Note: the PDK is modified. The flow below ran on IHP SG13G2 with a modified .lib file, in which the cells' delays, pin capacitances and power were randomly rescaled. The results are therefore not those of the original IHP SG13G2. The other PDK files (.lef, .gds, wire RC) are unchanged.

### src/rtl/axis_sniffer_capture_ctrl.sv
// Capture sequencer for the AXI-Stream sniffer tap: decimates the sniffed stream into a BRAM write port.
// Define AXIS_SNIFFER_CAPTURE_TRIGGER_EN to add the ARMED state and the signed rising-crossing level trigger.
module axis_sniffer_capture_ctrl #(
  parameter int DATA_WIDTH  = 32,
  parameter int ADDR_WIDTH  = 10,
  parameter int DECIM_WIDTH = 16
) (
  input  logic                   aclk,
  input  logic                   aresetn,
  input  logic [DATA_WIDTH-1:0]  t_data,
  input  logic                   t_beat,
  input  logic                   cfg_start,
  input  logic                   cfg_abort,
  input  logic [ADDR_WIDTH-1:0]  cfg_length,
  input  logic [DECIM_WIDTH-1:0] cfg_decim,
  input  logic [DATA_WIDTH-1:0]  cfg_threshold,
  output logic [ADDR_WIDTH-1:0]  bram_addr,
  output logic [DATA_WIDTH-1:0]  bram_wdata,
  output logic                   bram_we,
  output logic                   busy,
  output logic                   done
);

`ifdef AXIS_SNIFFER_CAPTURE_TRIGGER_EN
  typedef enum logic [1:0] {IDLE, ARMED, CAPTURE, DONE} state_t;
`else
  typedef enum logic [1:0] {IDLE, CAPTURE, DONE} state_t;
`endif

  state_t                 state;
  logic [ADDR_WIDTH-1:0]  len_q;
  logic [ADDR_WIDTH-1:0]  idx;
  logic [DECIM_WIDTH-1:0] decim_q;
  logic [DECIM_WIDTH-1:0] dcnt;
  logic                   accept;

`ifdef AXIS_SNIFFER_CAPTURE_TRIGGER_EN
  logic signed [DATA_WIDTH-1:0] thr_q;
  logic signed [DATA_WIDTH-1:0] prev_q;
  logic                         trig;

  // The triggering beat itself becomes sample 0, so it counts as accepted.
  assign trig   = t_beat && ($signed(t_data) >= thr_q) && (prev_q < thr_q);
  assign accept = (state == CAPTURE && t_beat && dcnt == '0) || (state == ARMED && trig);
`else
  logic unused_thr;
  assign unused_thr = ^cfg_threshold;
  assign accept     = (state == CAPTURE) && t_beat && (dcnt == '0);
`endif

  always_ff @(posedge aclk or negedge aresetn) begin
    if (!aresetn) begin
      state      <= IDLE;
      len_q      <= '0;
      idx        <= '0;
      decim_q    <= '0;
      dcnt       <= '0;
      bram_addr  <= '0;
      bram_wdata <= '0;
      bram_we    <= 1'b0;
      busy       <= 1'b0;
      done       <= 1'b0;
`ifdef AXIS_SNIFFER_CAPTURE_TRIGGER_EN
      thr_q      <= '0;
      prev_q     <= '0;
`endif
    end else begin
      bram_we <= 1'b0;
      if (cfg_abort) begin
        state <= IDLE;
        busy  <= 1'b0;
        done  <= 1'b0;
      end else begin
        case (state)
          IDLE, DONE: begin
            if (cfg_start) begin
              len_q   <= cfg_length;
              decim_q <= cfg_decim;
              idx     <= '0;
              dcnt    <= '0;
              done    <= 1'b0;
              busy    <= 1'b1;
`ifdef AXIS_SNIFFER_CAPTURE_TRIGGER_EN
              thr_q   <= cfg_threshold;
              prev_q  <= {1'b1, {(DATA_WIDTH-1){1'b0}}};
              state   <= ARMED;
`else
              state   <= CAPTURE;
`endif
            end
          end
`ifdef AXIS_SNIFFER_CAPTURE_TRIGGER_EN
          ARMED: begin
            if (t_beat) prev_q <= t_data;
            if (trig)   state  <= CAPTURE;
          end
`endif
          CAPTURE: begin
            if (t_beat && dcnt != '0) dcnt <= dcnt - 1'b1;
          end
          default: ;
        endcase

        // Accepted samples override the state update above when they finish the block.
        if (accept) begin
          bram_we    <= 1'b1;
          bram_wdata <= t_data;
          bram_addr  <= idx;
          dcnt       <= decim_q;
          if (idx == len_q) begin
            state <= DONE;
            done  <= 1'b1;
            busy  <= 1'b0;
          end else begin
            idx <= idx + 1'b1;
          end
        end
      end
    end
  end

endmodule
### config.mk
export PLATFORM = ihp-sg13g2
export DESIGN_NAME = axis_sniffer_capture_ctrl
export DESIGN_NICKNAME = d
export VERILOG_FILES = /design/src/rtl/axis_sniffer_capture_ctrl.sv
export SDC_FILE = /design/constraint.sdc
export NUM_CORES = 1
export LEC_CHECK = 0
export ABC_AREA = 1
export BUFFER_PORTS_ARGS = -buffer_cell sg13g2_buf_2
export CORE_MARGIN = 24
export CORE_UTILIZATION = 50
export CTS_BUF_LIST = sg13g2_buf_4
export CTS_CLUSTER_DIAMETER = 80
export CTS_CLUSTER_SIZE = 7
export DETAILED_ROUTE_END_ITERATION = 7
export HOLD_SLACK_MARGIN = 0.12
export LIB_FILES = /design/modified/sg13g2_stdcell_typ_1p20V_25C.lib
export PLACE_DENSITY = 0.87
export SLEW_MARGIN = 20
export SYNTH_ARGS = -nofsm -noshare
export SYNTH_HDL_FRONTEND = slang
export SYNTH_SLANG_ARGS = --single-unit
### constraint.sdc
create_clock -name aclk -period 2.6 [get_ports aclk]
set_input_delay 0.39 -clock aclk [delete_from_list [all_inputs] [get_ports aclk]]
set_output_delay 0.39 -clock aclk [all_outputs]
set_load 0.05 [all_outputs]
### ihp-sg13g2_excerpts/config.mk
# Some lines of ihp-sg13g2/config.mk
# A value set with ?= is a default, which the design's own settings replace.
export DONT_USE_CELLS += \
sg13g2_lgcp_1 \
sg13g2_sighold \
sg13g2_slgcp_1 \
sg13g2_dfrbp_2
export IO_PLACER_V ?= Metal2
export IO_PLACER_H ?= Metal3
export CORE_MARGIN ?= 17.5
export PLACE_DENSITY ?= 0.65
export MIN_ROUTING_LAYER    ?= Metal2
export MAX_ROUTING_LAYER    ?= Metal5
### ihp-sg13g2_excerpts/tech.lef
# Some lines of ihp-sg13g2/lef/sg13g2_tech.lef
LAYER Metal2
  TYPE ROUTING ;
  DIRECTION VERTICAL ;
  PITCH 0.48 ;
  WIDTH 0.20 ;
END Metal2
LAYER Metal3
  TYPE ROUTING ;
  DIRECTION HORIZONTAL ;
  PITCH 0.42 ;
  WIDTH 0.20 ;
END Metal3
LAYER Metal4
  TYPE ROUTING ;
  DIRECTION VERTICAL ;
  PITCH 0.48 ;
  WIDTH 0.20 ;
END Metal4
LAYER Metal5
  TYPE ROUTING ;
  DIRECTION HORIZONTAL ;
  PITCH 0.42 ;
  WIDTH 0.20 ;
END Metal5
# Some lines of ihp-sg13g2/lef/sg13g2_stdcell.lef
SITE CoreSite
  CLASS CORE ;
  SIZE 0.48 BY 3.78 ;
END CoreSite
### ihp-sg13g2_excerpts/setRC.tcl
# Some lines of ihp-sg13g2/setRC.tcl
# kohm/um and pF/um, for estimates until the routed wires are extracted.
set_layer_rc -layer Metal2 -resistance 2.53519E-03 -capacitance 1.69121E-04
set_layer_rc -layer Metal3 -resistance 1.54329E-03 -capacitance 1.82832E-04
set_layer_rc -layer Metal4 -resistance 6.31424E-04 -capacitance 1.66454E-04
set_layer_rc -layer Metal5 -resistance 6.84051E-04 -capacitance 8.57431E-05
set_wire_rc -signal -resistance 2.07259E-03 -capacitance 1.73072E-04
set_wire_rc -clock -resistance 2.48603E-03 -capacitance 1.44812E-04
### ihp-sg13g2_excerpts/modified/cells.lib
/* modified .lib (not the original values) */
/* Excerpt of the modified library that the flow read. It holds, for a selection of cell families,
   the type with the most total area after synthesis (run 1). It also covers part of the worst setup
   path after layout (run 1). Some of that path's arcs have their delay table, with only the index
   points near the path's slews and loads. Where several tables fit an arc's edges, the slowest sets
   its delay; tables that set no delay on this path are left out. The other tables are samples, cut
   to their first index points. Other cells, attributes and tables are omitted. */
/* /design/modified/sg13g2_stdcell_typ_1p20V_25C.lib (modified) */
library (sg13g2_stdcell_typ_1p20V_25C) {
  delay_model : table_lookup;
  capacitive_load_unit (1,pf);
  leakage_power_unit : "1pW";
  time_unit : "1ns";
  voltage_unit : "1V";
  input_threshold_pct_fall : 50;
  input_threshold_pct_rise : 50;
  nom_voltage : 1.2;
  output_threshold_pct_fall : 50;
  output_threshold_pct_rise : 50;
  slew_lower_threshold_pct_fall : 20;
  slew_lower_threshold_pct_rise : 20;
  slew_upper_threshold_pct_fall : 80;
  slew_upper_threshold_pct_rise : 80;
  power_lut_template (POWER_7x7ds1) {
    variable_1 : input_transition_time;
    variable_2 : total_output_net_capacitance;
  }
  lu_table_template (TIMING_DELAY_7x7ds1) {
    variable_1 : input_net_transition;
    variable_2 : total_output_net_capacitance;
  }
  power_lut_template (passive_POWER_7x1ds1) {
    variable_1 : input_transition_time;
  }
  cell (sg13g2_a21oi_1) {
    area : 9.072;
    cell_leakage_power : 99.595;
    pin (Y) {
      direction : "output";
      function : "!((A1*A2)+B1)";
      max_capacitance : 0.3;
      timing () {
        related_pin : "A1";
        timing_sense : negative_unate;
        timing_type : combinational;
        cell_rise (TIMING_DELAY_7x7ds1) {
          index_1 ("0.0186, 0.0966, 0.174");
          index_2 ("0.001, 0.0234, 0.039");
          values ( \
            "0.0398737, 0.151898, 0.228426", \
            "0.0617506, 0.179488, 0.256376", \
            "0.0737261, 0.202684, 0.280551" \
          );
        }
      }
    }
    pin (A1) {
      direction : "input";
      capacitance : 0.00262211;
    }
    pin (A2) {
      direction : "input";
      capacitance : 0.00265306;
    }
    pin (B1) {
      direction : "input";
      capacitance : 0.00250411;
    }
  }
  cell (sg13g2_buf_1) {
    area : 7.2576;
    pin (X) {
      direction : "output";
      function : "A";
      max_capacitance : 0.3;
      timing () {
        related_pin : "A";
        timing_sense : positive_unate;
        timing_type : combinational;
        cell_rise (TIMING_DELAY_7x7ds1) {
          index_1 ("0.0186, 0.0966, 0.174");
          index_2 ("0.0234, 0.039");
          values ( \
            "0.109549, 0.150946", \
            "0.141767, 0.183231", \
            "0.16224, 0.203626" \
          );
        }
      }
    }
    pin (A) {
      direction : "input";
      capacitance : 0.00158437;
    }
  }
  cell (sg13g2_buf_2) {
    area : 9.072;
    pin (X) {
      direction : "output";
      function : "A";
      max_capacitance : 0.6;
      timing () {
        related_pin : "A";
        timing_sense : positive_unate;
        timing_type : combinational;
        cell_rise (TIMING_DELAY_7x7ds1) {
          index_1 ("0.0186, 0.0966");
          index_2 ("0.001, 0.0468");
          values ( \
            "0.0532649, 0.119892", \
            "0.088833, 0.156487" \
          );
        }
      }
    }
    pin (A) {
      direction : "input";
      capacitance : 0.00183348;
    }
  }
  cell (sg13g2_buf_8) {
    area : 23.5872;
    cell_leakage_power : 574.933;
    pin (X) {
      direction : "output";
      function : "A";
      max_capacitance : 2.4;
    }
    pin (A) {
      direction : "input";
      capacitance : 0.00599605;
    }
  }
  cell (sg13g2_dfrbpq_1) {
    area : 48.9888;
    cell_leakage_power : 500.306;
    pin (Q) {
      direction : "output";
      function : "IQ";
      max_capacitance : 0.3;
      timing () {
        related_pin : "CLK";
        timing_sense : non_unate;
        timing_type : rising_edge;
        cell_fall (TIMING_DELAY_7x7ds1) {
          index_1 ("0.0186, 0.0966, 0.174");
          index_2 ("0.001, 0.0234");
          values ( \
            "0.131142, 0.17775", \
            "0.16311, 0.209825", \
            "0.1846, 0.231291" \
          );
        }
      }
    }
    pin (CLK) {
      direction : "input";
      capacitance : 0.00290816;
      internal_power () {
        rise_power (passive_POWER_7x1ds1) {
          index_1 ("0.0186, 0.0966");
          values ( \
            "0.00817463, 0.00788877" \
          );
        }
      }
    }
    pin (D) {
      direction : "input";
      capacitance : 0.0014906;
    }
    pin (RESET_B) {
      direction : "input";
      capacitance : 0.00534099;
    }
    ff (IQ,IQN) {
      clear : "RESET_B'";
      clocked_on : "CLK";
      next_state : "D";
    }
  }
  cell (sg13g2_inv_1) {
    area : 5.4432;
    cell_leakage_power : 47.8824;
    pin (Y) {
      direction : "output";
      function : "!(A)";
      max_capacitance : 0.3;
    }
    pin (A) {
      direction : "input";
      capacitance : 0.00203589;
    }
  }
  cell (sg13g2_inv_2) {
    area : 7.2576;
    pin (Y) {
      direction : "output";
      function : "!(A)";
      max_capacitance : 0.6;
      timing () {
        related_pin : "A";
        timing_sense : negative_unate;
        timing_type : combinational;
        cell_fall (TIMING_DELAY_7x7ds1) {
          index_1 ("0.0186, 0.0966, 0.174, 0.3294");
          index_2 ("0.001, 0.0468");
          values ( \
            "0.012112, 0.0501668", \
            "0.0239527, 0.0820743", \
            "0.0300735, 0.105833", \
            "0.037753, 0.141313" \
          );
        }
      }
    }
    pin (A) {
      direction : "input";
      capacitance : 0.00402916;
    }
  }
  cell (sg13g2_mux2_1) {
    area : 18.144;
    cell_leakage_power : 199.535;
    pin (X) {
      direction : "output";
      function : "(!S*A0)+(S*A1)";
      max_capacitance : 0.3;
      timing () {
        related_pin : "S";
        timing_sense : negative_unate;
        timing_type : combinational;
        when : "(A0 * !A1)";
        cell_fall (TIMING_DELAY_7x7ds1) {
          index_1 ("0.0186, 0.0966, 0.174");
          index_2 ("0.001, 0.0234");
          values ( \
            "0.098411, 0.145326", \
            "0.122114, 0.168978", \
            "0.137219, 0.183999" \
          );
        }
      }
      internal_power () {
        related_pin : "S";
        rise_power (POWER_7x7ds1) {
          index_1 ("0.0186, 0.0966");
          index_2 ("0.001, 0.0234, 0.039");
          values ( \
            "0.00971214, 0.0101194, 0.0101488", \
            "0.00961441, 0.010001, 0.0100635" \
          );
        }
      }
    }
    pin (A0) {
      direction : "input";
      capacitance : 0.00241908;
    }
    pin (A1) {
      direction : "input";
      capacitance : 0.00250961;
    }
    pin (S) {
      direction : "input";
      capacitance : 0.00439377;
    }
  }
  cell (sg13g2_nand2_1) {
    area : 7.2576;
    cell_leakage_power : 84.4954;
    pin (Y) {
      direction : "output";
      function : "!(A*B)";
      max_capacitance : 0.3;
      timing () {
        related_pin : "A";
        timing_sense : negative_unate;
        timing_type : combinational;
        cell_fall (TIMING_DELAY_7x7ds1) {
          index_1 ("0.0966, 0.174, 0.3294");
          index_2 ("0.001, 0.0234");
          values ( \
            "0.0555778, 0.173879", \
            "0.0690613, 0.211258", \
            "0.0875007, 0.270013" \
          );
        }
      }
    }
    pin (A) {
      direction : "input";
      capacitance : 0.00245304;
    }
    pin (B) {
      direction : "input";
      capacitance : 0.0025314;
    }
  }
  cell (sg13g2_nor2_1) {
    area : 7.2576;
    cell_leakage_power : 67.168;
    pin (Y) {
      direction : "output";
      function : "!(A+B)";
      max_capacitance : 0.3;
      internal_power () {
        related_pin : "B";
        rise_power (POWER_7x7ds1) {
          index_1 ("0.0186, 0.0966");
          index_2 ("0.001, 0.0234");
          values ( \
            "0.00193233, 0.00229375", \
            "0.00186016, 0.00207464" \
          );
        }
      }
    }
    pin (A) {
      direction : "input";
      capacitance : 0.00212848;
    }
    pin (B) {
      direction : "input";
      capacitance : 0.00204334;
    }
  }
  cell (sg13g2_nor2_2) {
    area : 10.8864;
    pin (Y) {
      direction : "output";
      function : "!(A+B)";
      max_capacitance : 0.3;
      timing () {
        related_pin : "A";
        timing_sense : negative_unate;
        timing_type : combinational;
        cell_rise (TIMING_DELAY_7x7ds1) {
          index_1 ("0.0186, 0.0966, 0.174");
          index_2 ("0.001, 0.0234, 0.039");
          values ( \
            "0.0315157, 0.0849624, 0.121248", \
            "0.0501825, 0.109518, 0.146441", \
            "0.0596723, 0.128584, 0.16766" \
          );
        }
      }
    }
    pin (A) {
      direction : "input";
      capacitance : 0.00406232;
    }
    pin (B) {
      direction : "input";
      capacitance : 0.00392302;
    }
  }
  cell (sg13g2_o21ai_1) {
    area : 9.072;
    cell_leakage_power : 139.304;
    pin (Y) {
      direction : "output";
      function : "!((A1+A2)*B1)";
      max_capacitance : 0.3;
      timing () {
        related_pin : "A1";
        timing_sense : negative_unate;
        timing_type : combinational;
        cell_rise (TIMING_DELAY_7x7ds1) {
          index_1 ("0.0186, 0.0966");
          index_2 ("0.001, 0.0234, 0.039");
          values ( \
            "0.0574837, 0.192319, 0.284646", \
            "0.0819995, 0.220188, 0.312758" \
          );
        }
      }
    }
    pin (A1) {
      direction : "input";
      capacitance : 0.0030344;
    }
    pin (A2) {
      direction : "input";
      capacitance : 0.00300654;
    }
    pin (B1) {
      direction : "input";
      capacitance : 0.00288867;
    }
  }
  cell (sg13g2_xnor2_1) {
    area : 14.5152;
    cell_leakage_power : 132.442;
    pin (Y) {
      direction : "output";
      function : "!(A^B)";
      max_capacitance : 0.3;
      timing () {
        related_pin : "A";
        timing_sense : non_unate;
        timing_type : combinational;
        cell_rise (TIMING_DELAY_7x7ds1) {
          index_1 ("0.0186, 0.0966");
          index_2 ("0.001, 0.0234");
          values ( \
            "0.0614676, 0.210649", \
            "0.0925897, 0.246999" \
          );
        }
      }
    }
    pin (A) {
      direction : "input";
      capacitance : 0.00393525;
    }
    pin (B) {
      direction : "input";
      capacitance : 0.00356182;
    }
  }
}
Results with the modified .lib:
-- Word level (Yosys, flattened, before mapping)
Cells that the tools add are included.
- $add $sub $neg: 2
- eq/ne operators: 5
- mux-type cells: 25
- bitwise logic cells: 1
- reductions and logical operators: 11
- operator list (operator ; count):
    16-bit two-way mux ; 3
    10-bit two-way mux ; 4
    16-bit case mux with 2 select lines ; 1
    16-bit logical NOT ; 1
    16-bit nonzero test ; 1
    16-bit by 1-bit subtractor with 16-bit output (second input constant) ; 1
    1-bit two-way mux ; 12
    10-bit by 1-bit adder with 10-bit output (second input constant) ; 1
    10-bit == test ; 1
    2-bit two-way mux ; 5
    4-bit AND reduction ; 1
    1-bit logical AND ; 3
    3-bit by 2-bit != test with 1-bit output (second input constant) ; 1
    3-bit != test (second input constant) ; 1
    3-bit AND reduction ; 1
    3-bit nonzero test ; 1
    2-bit by 1-bit == test with 1-bit output (second input constant) ; 1
    2-bit == test (second input constant) ; 1
    2-bit logical NOT ; 1
    2-bit AND reduction ; 1
    2-bit OR reduction ; 1
    1-bit inverter ; 1
- flip-flop bits (word level): 99
- input port bits: 95
- output and inout port bits: 45
- word-level logic and storage cells: 54

-- Depth between registers and ports, before layout
Gate-level depths: netlist (run 1).
- word-level depth: 6
- depth in mapped cells: 16
- depth with buffers taken out: 16

-- Worst setup path before layout (run 1)
Ideal clock, no wire load.
- path kind: reg2reg
- from: reg dcnt[1]
- to: reg bram_addr[7]
- setup time: 0.101 ns
- arrival: 1.256 ns
- required time: 2.499 ns
- path slack: 1.242 ns
- stages on the path, launching flop included: 15
- path buffers: 2
- clock period less this slack: 1.358 ns
- cells stage by stage: dfrbpq_1 nor2_2 nand3_1 nor4_2 nand2_2 nor4_2 nand2_2 nor4_2 nand2_1 nor2_2 inv_2 nor2_2 buf_8 buf_8 mux2_1
- word-level cells in the longest chain between the ends: 3
- RTL lines (element ; RTL line ; RTL):
    start: declaration ; 34 ; logic [DECIM_WIDTH-1:0] dcnt;
    start signal: assignment ; 99 ; if (t_beat && dcnt != '0) dcnt <= dcnt - 1'b1;
    start signal: assignment ; 109 ; dcnt <= decim_q;
    16-bit logical NOT ; 48 ; assign accept = (state == CAPTURE) && t_beat && (dcnt == '0);
    1-bit logical AND ; 48 ;
    2-bit AND reduction (no source line) ; - ;
    end signal: assignment ; 108 ; bram_addr <= idx;
    end: declaration ; 17 ; output logic [ADDR_WIDTH-1:0] bram_addr,
No other way between the ends.
A chain may end at the register's enable or synchronous reset.

-- Worst setup path after layout (run 1)
- from: reg dcnt[1]
- to: reg bram_wdata[14]
- word-level cells in the longest chain between the ends: 3
- RTL lines (element ; RTL line ; RTL):
    16-bit logical NOT ; 48 ;
    1-bit logical AND ; 48 ;
    2-bit AND reduction (no source line) ; - ;
    end signal: assignment ; 107 ; bram_wdata <= t_data;
    end: declaration ; 18 ; output logic [DATA_WIDTH-1:0] bram_wdata,
No other way between the ends.

-- The excerpt's cells in the synthesized netlist (run 1)
- instances and area (cell type ; count ; area (µm²)):
    dfrbpq_1 ; 99 ; 4849.9
    mux2_1 ; 57 ; 1034.2
    nor2_1 ; 58 ; 420.9
    a21oi_1 ; 39 ; 353.8
    inv_1 ; 61 ; 332.0
    buf_8 ; 8 ; 188.7
    nand2_1 ; 12 ; 87.1
    xnor2_1 ; 6 ; 87.1
    buf_1 ; 6 ; 43.5
    nor2_2 ; 3 ; 32.7
    o21ai_1 ; 3 ; 27.2
    buf_2 ; 2 ; 18.1
    inv_2 ; 2 ; 14.5
    other types (10) ; 58 ; 697.9
    all cells ; 414 ; 8187.7

-- Worst setup path after layout (run 1), arc by arc
Extracted parasitics: loads include the wires, and delays are computed at the effective capacitance, not at the whole load.
- path kind: reg2reg
- clock arrival at the launching flip-flop: 0.2525 ns
- arc by arc (cell type ; timing arc ; edge in and out ; wire delay to the input (ns) ; input transition (ns) ; fanout ; output load (pF) ; cell delay (ns)):
    dfrbpq_1 ; CLK to Q ; rise to fall ; 0.0000 ; 0.0474 ; 3 ; 0.0127 ; 0.1673
    nor2_2 ; A to Y ; fall to rise ; 0.0001 ; 0.0402 ; 5 ; 0.0193 ; 0.0815
    nand3_1 ; A to Y ; rise to fall ; 0.0003 ; 0.0775 ; 4 ; 0.0203 ; 0.1974
    nor4_2 ; D to Y ; fall to rise ; 0.0003 ; 0.1984 ; 2 ; 0.0093 ; 0.1292
    nand2_2 ; A to Y ; rise to fall ; 0.0001 ; 0.1244 ; 4 ; 0.0164 ; 0.1012
    nor4_2 ; D to Y ; fall to rise ; 0.0002 ; 0.0781 ; 2 ; 0.0096 ; 0.1065
    nand2_2 ; A to Y ; rise to fall ; 0.0001 ; 0.1139 ; 4 ; 0.0181 ; 0.1034
    nor4_2 ; D to Y ; fall to rise ; 0.0002 ; 0.0815 ; 2 ; 0.0097 ; 0.1080
    nand2_1 ; A to Y ; rise to fall ; 0.0001 ; 0.1150 ; 1 ; 0.0044 ; 0.0777
    nor2_2 ; B to Y ; fall to rise ; 0.0000 ; 0.0556 ; 7 ; 0.0272 ; 0.1013
    inv_2 ; A to Y ; rise to fall ; 0.0002 ; 0.1079 ; 2 ; 0.0082 ; 0.0344
    nor2_2 ; B to Y ; fall to rise ; 0.0001 ; 0.0228 ; 5 ; 0.0238 ; 0.0816
    buf_2 ; A to X ; rise to rise ; 0.0006 ; 0.0931 ; 8 ; 0.0390 ; 0.1429
    buf_2 ; A to X ; rise to rise ; 0.0007 ; 0.0845 ; 5 ; 0.0230 ; 0.1155
    buf_1 ; A to X ; rise to rise ; 0.0003 ; 0.0550 ; 6 ; 0.0335 ; 0.1511
    mux2_1 ; S to X ; rise to fall ; 0.0004 ; 0.1348 ; 1 ; 0.0068 ; 0.1418
- arrival: 2.0970 ns
- required time: 2.7558 ns
- path slack: 0.6588 ns

Results with the modified .lib:
==> results_dict.tcl, run 1 <==
set metrics [dict create \
    cts_inserted_buffers 17 \
    ctsResizeCount 0 \
    ys_ff_latch 99 \
    fmax_mhz 515 \
    r2r_start "dcnt[1]" \
    dr.pass1.iters 4 \
    dieWidth_um 176 \
    synthFlopType "dfrbpq_1" \
    vias 3363 \
    maxCapViolations 0 \
    postSynthCellCount 414 \
    timing_worst_setup_path_type "flip-flop to flip-flop" \
    route.top_layer_used "Metal4" \
    grt_pass1_vias 3523 \
    drv_fanout 1 \
    postCtsSetupBuffers 0 \
    leakage_nw 352 \
    skew_ps 5.26 \
    dieArea_sq_um 31000 \
    antenna_cells 0 \
    finalSetupViolCount 0 \
    wire_per_inst_um 27.1 \
    hp-start "cfg_abort" \
    dp_slack_ps 660 \
    drt-initial-drc-count 195 \
    drc_errors 0 \
    ios 140 \
    power_mw 2.85 \
    combPwrFrac 0.091 \
    synth.distinct_cells 23 \
    ant_nets 0 \
    yosysMostFrequentCell "dfrbpq_1" \
    yosysTopAreaCell "dfrbpq_1" \
    period_share 0.747 \
    syn_nets 509 \
    status "complete, but fails checks" \
    routed_via_density 5.85 \
    port_buffers 107 \
    hold_end "done" \
    clockPowerShare 0.317 \
    power_density_nw_per_um2 295 \
    clk_pin_slew_ps 50 \
    n_tap_cell 0 \
    rsz0062_at_grt "no" \
    worstPathRequired_ps 2760 \
    end_kind "flip-flop" \
    rows 33 \
    p_seq_frac 0.592 \
    die_h_um 176 \
    yosysWarnings 1 \
    metal2_length_um 8920 \
    hold_buffers 0 \
    hold_viol 0 \
    overflow 0 \
    clock_sinks 99 \
    cp_max_fo 8 \
    gp_congestion 0.574 \
    peakVddDrop_mv 6.87 \
    synthTopCellsByArea "dfrbpq_1 (59%), mux2_1 (13%), nor2_1 (5.1%), a21oi_1 (4.3%), inv_1 (4.1%)" \
    final_net_count 659 \
    grt_usage 0.0682 \
    swShare 0.178 \
    min_period_ps 1940 \
    antenna_found_initial 0 \
    violations "fanout limit" \
    drt-total-wl_um 15600 \
    cts_root_buf "buf_4" \
    p_sw_mw 0.506 \
    yosysSeqAreaShare 0.592 \
    cp.arrival_ps 2100 \
    cts_tree "done" \
    hpwlAfterDp_um 12600 \
    r2r-end "bram_wdata[14]" \
    worst_slack_ps 659 \
    syn_area_per_cell_sq_um 19.8 \
    cts-htree-levels 4 \
    core-area_sq_um 15900 \
    worstMarginPinSlew_ps 235 \
    grt_start_max_net_pins 17 \
    area_growth_pct 17.7 \
    p_int_mw 2.34 \
    start_util 0.514 \
    slew_headroom 0.906 \
    holdPathStages 2 \
    synth_top_area_share 0.592 \
    route.metal3.wl_um 6360 \
    drive_gt1_frac 0.270 \
    crit_chain "nor2_2 > nand3_1 > nor4_2 > nand2_2 > nor4_2 > nand2_2 > nor4_2 > nand2_1 > nor2_2 > inv_2 > nor2_2 > buf_2 > buf_2 > buf_1 > mux2_1" \
    reg2regPathDepth 15 \
    place_area_sq_um 9200 \
    finalMaxSlewViolations 0 \
    clk_latency_ps 250 \
    fin_area_sq_um 9640 \
    cp_slowest_stage_delay_ps 200 \
    clock_tree.buffer_depth 2 \
    min-delay-path-class "input port to flip-flop" \
    syn_area_sq_um 8190 \
    cpMaxStageDelayCell "nand3_1" \
    wl_metal4_um 296 \
    start_kind "flip-flop" \
    yosys-top-cells-count "dfrbpq_1 (99), inv_1 (61), nor2_1 (58)" \
    ff2ff_setup_slack_ps 660 \
    final.setup.tns_ps 0 \
    grt_pass1_wl_um 24000 \
]
==> metrics by stage <==
step | hold slack (ps) | utilization | instances
CTS | 225 | 0.605 | 575
finish | 243 | 0.605 | 575
global route | 218 | 0.605 | 575
global placement | 235 | 0.578 | 545
detailed placement | 239 | 0.578 | 545
floorplan | 227 | - | 414
==> sequential cells by signal (all words and copies together) (netlist names) <==
name and cells:
dcnt 16, done 1, len_q 10, decim_q 16
state 2, bram_we 1, idx 10, bram_addr 10
busy 1, bram_wdata 32
==> metal layers <==
| layer | global-route usage | up-vias |
|---|---|---|
| Metal1 | - | 1773 |
| Metal2 | 0.180 | 1530 |
| Metal3 | 0.101 | 60 |
| Metal4 | 0.00102 | 0 |
| Metal5 | 0 | - |
==> placed cells by master, fill, tap and decap left out, drive strengths merged <==
cell	netlist	routed
nand2	16	16
nor4	13	13
xnor2	6	6
mux2	57	57
nor3	9	9
a21oi	39	39
a22oi	17	17
dfrbpq	99	99
xor2	3	3
nand3	4	4
o21ai	3	3
nor2b	4	4
inv	63	63
nand4	1	1
nor2	61	61
buf	16	177
a221oi	3	3
==> logic make-up (layout without fill, tap and decap cells) <==
logic type,after synthesis,after routing,synth area share
DFF,99,99,0.592
AOI/OAI and AO/OA,62,62,0.0744
muxes,57,57,0.126
xor gates and xnor gates,9,9,0.0160
buffers and inverters,79,240,0.0729
and+or+nand+nor,108,108,0.118
==> final cells by class <==
cell class	count	area [sq um]
Fill cell	781	6290
Sequential cell	99	4850
Timing Repair Buffer	147	1260
Multi-Input combinational cell	236	2740
Inverter	63	347
Clock buffer	30	435
==> worst max-delay path: cells and delay by family, from the launching register on <==
kind | cells | cell delay (ps)
buffers and inverters | 4 | 440
AND/OR/NAND/NOR | 10 | 1090
multiplexers | 1 | 140
flip-flops | 1 | 170
==> worst max-delay path by stage <==
stage / from / to / cells after the start
final: dcnt[1] / bram_wdata[14] / 15
after global routing: dcnt[1] / bram_wdata[20] / 15
after CTS: dcnt[1] / bram_wdata[14] / 15
after detailed placement: dcnt[1] / bram_wdata[18] / 15
after global placement: dcnt[1] / bram_wdata[21] / 15
after floorplan: dcnt[1] / bram_addr[7] / 14
==> power groups by stage <==
stage / clock network [mW] / logic, mW / registers (mW)
3_5_place_dp: 0 / 0.256 / 1.70
6_report: 0.903 / 0.260 / 1.68
4_1_cts: 0.918 / 0.258 / 1.68
3_3_place_gp: 0 / 0.242 / 1.70
5_1_grt: 0.965 / 0.289 / 1.69
2_1_floorplan: 0 / 0.160 / 1.69
Power figures use the tool's default switching activity.
==> run 2: changes to the inputs <==
==> constraint.sdc (replaced) <==
create_clock -name aclk -period 1.9 [get_ports aclk]
set_input_delay 0.285 -clock aclk [delete_from_list [all_inputs] [get_ports aclk]]
set_output_delay 0.285 -clock aclk [all_outputs]
set_load 0.05 [all_outputs]
Results with the modified .lib:
==> run 2 against run 1 <==
Compared with the run above:
- the run still ends with fanout limit unresolved
- worst hold slack worse by 63 ps
- critical path depth up 1
- final cell count up 0.70%
- non-clock buffer count up 4
- combinational power up 38%
- first-iteration DRC count up 19%
- critical endpoint is now idx[7]
- largest power group unchanged
==> results_dict.tcl, run 2 (synthesis results as in run 1) <==
set metrics [dict create \
    port_buffers 107 \
    fin_cells 579 \
    combPwrFrac 0.092 \
    maxCapViolations 0 \
    top_register "bram_wdata" \
    violations "fanout limit" \
    p_sw_mw 0.680 \
    end_kind "flip-flop" \
    rows 33 \
    dieWidth_um 176 \
    ios 140 \
    hp-start "cfg_decim[4]" \
    power_mw 3.89 \
    vias 3466 \
    drv_fanout 1 \
    antenna_cells 0 \
    largest_register_ffs 32 \
    n_tap_cell 0 \
    startpoint "dcnt[1]" \
    wire_per_inst_um 27.2 \
    hold_viol 0 \
    finalMaxSlewViolations 0 \
    finalSetupViolCount 0 \
    cts_inserted_buffers 17 \
    routed_via_density 5.99 \
    grt_pass1_vias 3602 \
    start_util 0.514 \
    final_cell_mix "buf_2 (108), dfrbpq_1 (99), inv_1 (61)" \
    skew_ps 3.47 \
    reg.largest.list "bram_wdata x32, dcnt x16, decim_q x16" \
    r2r_start "dcnt[1]" \
    dr.pass1.iters 4 \
    rsz0062_at_grt "no" \
    clk_latency_ps 250 \
    clock_sinks 99 \
    cp_slowest_stage_delay_ps 210 \
    p_seq_frac 0.593 \
    final_net_count 663 \
    grt_use_metal2 0.187 \
    worstPathRequired_ps 2060 \
    power_density_nw_per_um2 401 \
    min-delay-path-class "input port to flip-flop" \
    cts_root_buf "buf_4" \
    grt_start_max_net_pins 17 \
    grt-busiest-layer "Metal2" \
    die_h_um 176 \
    metal3_usage 0.102 \
    status "complete, but fails checks" \
    crit_chain "nor2_2 > nand2_1 > nor4_2 > nand2_2 > nor4_2 > nand2_1 > nor4_2 > nand2_1 > nor4_2 > nand2_2 > nor2_1 > nand2_1 > nor2_1 > nor2_1 > inv_1 > nor2_1" \
    leakage_nw 349 \
    p_int_mw 3.21 \
    core-area_sq_um 15900 \
    timing_worst_setup_path_type "flip-flop to flip-flop" \
    timing.hold.ws_ps 180 \
    overflow 0 \
    placedCellCount 548 \
    cp.arrival_ps 1850 \
    final.setup.tns_ps 0 \
    crit_family "simple AND/OR/NAND/NOR gates" \
    start_kind "flip-flop" \
    area_growth_pct 18.2 \
    slew_headroom 0.902 \
    dieArea_sq_um 31000 \
    min_period_ps 1690 \
    hpwlAfterDp_um 12800 \
    cpMaxStageDelayCell "nor4_2" \
    clock_tree.buffer_depth 2 \
    clk_pin_slew_ps 50 \
    period_share 0.888 \
    antenna_found_initial 0 \
    ant_nets 0 \
    grt_pass1_wl_um 24400 \
    peakVddDrop_mv 5.71 \
    cp_max_fo 6 \
    drive_gt1_frac 0.268 \
    cts_tree "done" \
    cp_num_buf_inv 1 \
    fmax_mhz 593 \
    swShare 0.175 \
    drt-initial-drc-count 232 \
    postCtsSetupBuffers 0 \
    grt_usage 0.0699 \
    drt-total-wl_um 15700 \
    gp_congestion 0.573 \
    worstMarginPinSlew_ps 247 \
    drc_errors 0 \
    mostFrequentLayoutCell "buf_2" \
    clockPowerShare 0.315 \
    cts-htree-levels 4 \
    grt_util_metal4 0.000727 \
]
[run 2: path summary, 6_finish.rpt]
path	endpoint	slack [ps]	cells after the start
worst min-delay path	decim_q[4]	180	2
max in group asynchronous	dcnt[4]	1060	4
min in group asynchronous	done	250	1
worst max-delay path	idx[7]	210	16
worst min register to register	bram_addr[5]	250	2
worst max register to register	idx[7]	210	16
[run 2: metrics by stage]
stage          cell area [sq um]   util  setup WS, ps
2_1_floorplan               8190      -           542
3_5_place_dp                9220  0.579           195
4_1_cts                     9660  0.607           190
5_1_grt                     9680  0.608          16.3
6_report                    9680  0.608           213
3_3_place_gp                9220  0.579           264
[run 2: timing repair]
action	CTS	global route
hold buffers	0	1
resized for setup	0	1
endpoints found under the hold margin	0	2
setup endpoints to repair	0	8
[run 2: power groups by stage]
stage / combinational [mW] / sequential [mW] / clock (mW)
finish: 0.359 / 2.30 / 1.22
global route: 0.402 / 2.32 / 1.32
CTS: 0.357 / 2.30 / 1.25
detailed placement: 0.354 / 2.33 / 0
global placement: 0.332 / 2.33 / 0
floorplan: 0.220 / 2.31 / 0
[run 2: area by class of cell]
cell class	count	area, sq um
timing repair buffer	151	1310
sequential	99	4850
inverter	63	347
fill	786	6250
clock buffer	30	435
multi-input combinational	236	2740
[run 2: routing by layer]
metal	up-vias	wire length, um	share of wire
Metal4	2	432	0.027
Metal2	1605	8820	0.56
Metal5	-	18	0.0011
Metal3	70	6480	0.41
Metal1	1789	-	-
==> run 3: changes to the inputs <==
--- a/config.mk
+++ b/config.mk
@@ -5,7 +5,6 @@
 export SDC_FILE = /design/constraint.sdc
 export NUM_CORES = 1
 export LEC_CHECK = 0
-export ABC_AREA = 1
 export BUFFER_PORTS_ARGS = -buffer_cell sg13g2_buf_2
 export CORE_MARGIN = 24
 export CORE_UTILIZATION = 50
Results with the modified .lib:
==> run 3 against run 2 <==
Compared with the run above:
- the run still ends with fanout limit unresolved
- flip-flop and latch count did not move
- clock power about the same
- sequential share of layout area fell by 0.57 points
- global-route usage decreased by 0.14 points
- sequential power grew 20%
- final cell count fell by 4.7%
- non-clock buffer count did not move
- wire length grew 2.2%
- clock skew increased by 3.1 ps
- synthesized area up 3.7%
- via count is 0.14% lower
- die area is 2.7% higher
- critical path type unchanged
- largest cell class unchanged
==> results_dict.tcl, run 3 <==
set metrics [dict create \
    synth_top_area_share 0.571 \
    top_register "bram_wdata" \
    final_net_count 636 \
    start_kind "flip-flop" \
    antenna_cells 0 \
    ctsResizeCount 0 \
    mostFrequentLayoutCell "buf_2" \
    grt_pass1_vias 3656 \
    clockPowerShare 0.222 \
    antenna_found_initial 0 \
    leakage_nw 356 \
    grt_pass1_wl_um 24600 \
    final_cell_mix "buf_2 (111), dfrbpq_1 (99), mux2_1 (70)" \
    clk_latency_ps 260 \
    wire_per_inst_um 29.2 \
    rows 33 \
    fmax_mhz 638 \
    cts_root_buf "buf_4" \
    status "complete, but fails checks" \
    p_sw_mw 1.52 \
    yosysTopAreaCell "dfrbpq_1" \
    min-delay-path-class "input port to flip-flop" \
    n_tap_cell 0 \
    drive_gt1_frac 0.259 \
    dieWidth_um 178 \
    postSynthCellCount 412 \
    ant_nets 0 \
    largest_register_ffs 32 \
    fin_area_sq_um 9790 \
    yosys-top-cells-count "dfrbpq_1 (99), mux2_1 (70), nand2_1 (27), o21ai_1 (27), buf_1 (24)" \
    drt-initial-drc-count 224 \
    grt_usage 0.0685 \
    area_growth_pct 15.4 \
    dieArea_sq_um 31800 \
    grt_start_max_net_pins 17 \
    cts_inserted_buffers 17 \
    skew_ps 6.62 \
    cts_tree "done" \
    synth.distinct_cells 30 \
    synthTopCellsByArea "dfrbpq_1 (57%), mux2_1 (15%), o21ai_1 (2.9%), nand2_1 (2.3%), buf_1 (2.1%)" \
    finalMaxSlewViolations 0 \
    postCtsSetupBuffers 0 \
    yosysMostFrequentCell "dfrbpq_1" \
    p_int_mw 4.00 \
    core-area_sq_um 16200 \
    synthFlopType "dfrbpq_1" \
    syn_area_per_cell_sq_um 20.6 \
    p_seq_frac 0.501 \
    hpwlAfterDp_um 12900 \
    combPwrFrac 0.277 \
    min_period_ps 1570 \
    period_share 0.825 \
    clock_tree.buffer_depth 2 \
    cts-htree-levels 4 \
    swShare 0.275 \
    hold_viol 0 \
    ios 140 \
    drc_errors 0 \
    routed_via_density 6.27 \
    start_util 0.523 \
    port_buffers 107 \
    ys_ff_latch 99 \
    final.setup.tns_ps 0 \
    finalSetupViolCount 0 \
    drv_fanout 1 \
    overflow 0 \
    slew_headroom 0.871 \
    yosysWarnings 1 \
    rsz0062_at_grt "no" \
    reg.largest.list "bram_wdata x32, dcnt x16, decim_q x16" \
    drt-total-wl_um 16100 \
    timing_worst_setup_path_type "flip-flop to flip-flop" \
    dr.pass1.iters 4 \
    clock_sinks 99 \
    cp_max_fo 8 \
    clk_pin_slew_ps 50 \
    end_kind "flip-flop" \
    worstPathRequired_ps 2060 \
    peakVddDrop_mv 8.83 \
    gp_congestion 0.537 \
    die_h_um 178 \
    worstMarginPinSlew_ps 322 \
    maxCapViolations 0 \
    cp.arrival_ps 1730 \
    hold_buffers 0 \
    place_area_sq_um 9360 \
    power_density_nw_per_um2 563 \
    syn_area_sq_um 8490 \
    syn_nets 507 \
    yosysSeqAreaShare 0.571 \
    violations "fanout limit" \
    vias 3461 \
]
[run 3: cell count changes after synthesis, sizes merged, moves of 8 or more]
| cell | delta |
|---|---|
| nand2 | +11 |
| inv | -53 |
| nor2 | -44 |
| a21oi | -30 |
| o21ai | +24 |
| mux2 | +13 |
| nand3 | +12 |
| nand4 | +10 |
| a22oi | -8 |
| buf | +25 |
[run 3: worst paths after layout]
path / startpoint / to / slack [ps] / cells past startpoint
worst max-delay path: dcnt[0] / idx[4] / 330 / 8
worst min-delay path: cfg_decim[13] / decim_q[13] / 170 / 3
worst max register to register: dcnt[0] / idx[4] / 330 / 8
worst min register to register: bram_addr[4] / bram_addr[4] / 250 / 2
max in group asynchronous: aresetn / dcnt[15] / 1140 / 4
min in group asynchronous: aresetn / dcnt[1] / 350 / 2
[run 3: layer usage]
| metal | routed length, um | global-route usage | up-vias |
|---|---|---|---|
| Metal1 | - | - | 1783 |
| Metal2 | 8260 | 0.172 | 1585 |
| Metal3 | 7410 | 0.109 | 93 |
| Metal4 | 425 | 0 | 0 |
| Metal5 | 0 | 0 | - |
[run 3: area by class of cell]
type / instances / area [sq um]
inverters: 10 / 54.4
clock buffers: 30 / 435
fillers: 828 / 6430
flip-flops and latches: 99 / 4850
repair buffers: 151 / 1300
multi-input cells: 262 / 3160
[run 3: power by group through the flow]
stage | clock network, mW | registers (mW) | logic (mW)
3_5_place_dp | 0 | 2.79 | 1.53
5_1_grt | 1.32 | 2.81 | 1.64
4_1_cts | 1.25 | 2.76 | 1.54
2_1_floorplan | 0 | 3.12 | 0.743
3_3_place_gp | 0 | 2.77 | 1.48
6_report | 1.23 | 2.76 | 1.53
[run 3: cell families (layout without fill, tap and decap cells)]
kind of cell,count (synthesis),count (layout),synth area share
buffers and inverters,51,191,0.0569
muxes,70,70,0.150
DFF,99,99,0.571
and+or+nand+nor,131,131,0.146
xor gates and xnor gates,10,10,0.0171
AOI/OAI and AO/OA,51,51,0.0590
[run 3: per-stage QoR]
step | power, mW | hold WS (ps) | utilization | setup WS [ps] | instances
3_3_place_gp | 4.25 | 235 | 0.577 | 455 | 522
2_1_floorplan | 3.86 | 224 | - | 702 | 412
6_report | 5.51 | 167 | 0.603 | 332 | 552
4_1_cts | 5.55 | 158 | 0.603 | 358 | 552
5_1_grt | 5.77 | 137 | 0.603 | 251 | 552
3_5_place_dp | 4.32 | 239 | 0.577 | 395 | 522
[run 3: critical path, stage by stage (launching register included)]
cell and delay [ps]:
dfrbpq_1 190, or4_1 280, buf_1 160, or2_1 210
nor3_2 140, buf_1 150, buf_1 140, and4_1 160
o21ai_1 50
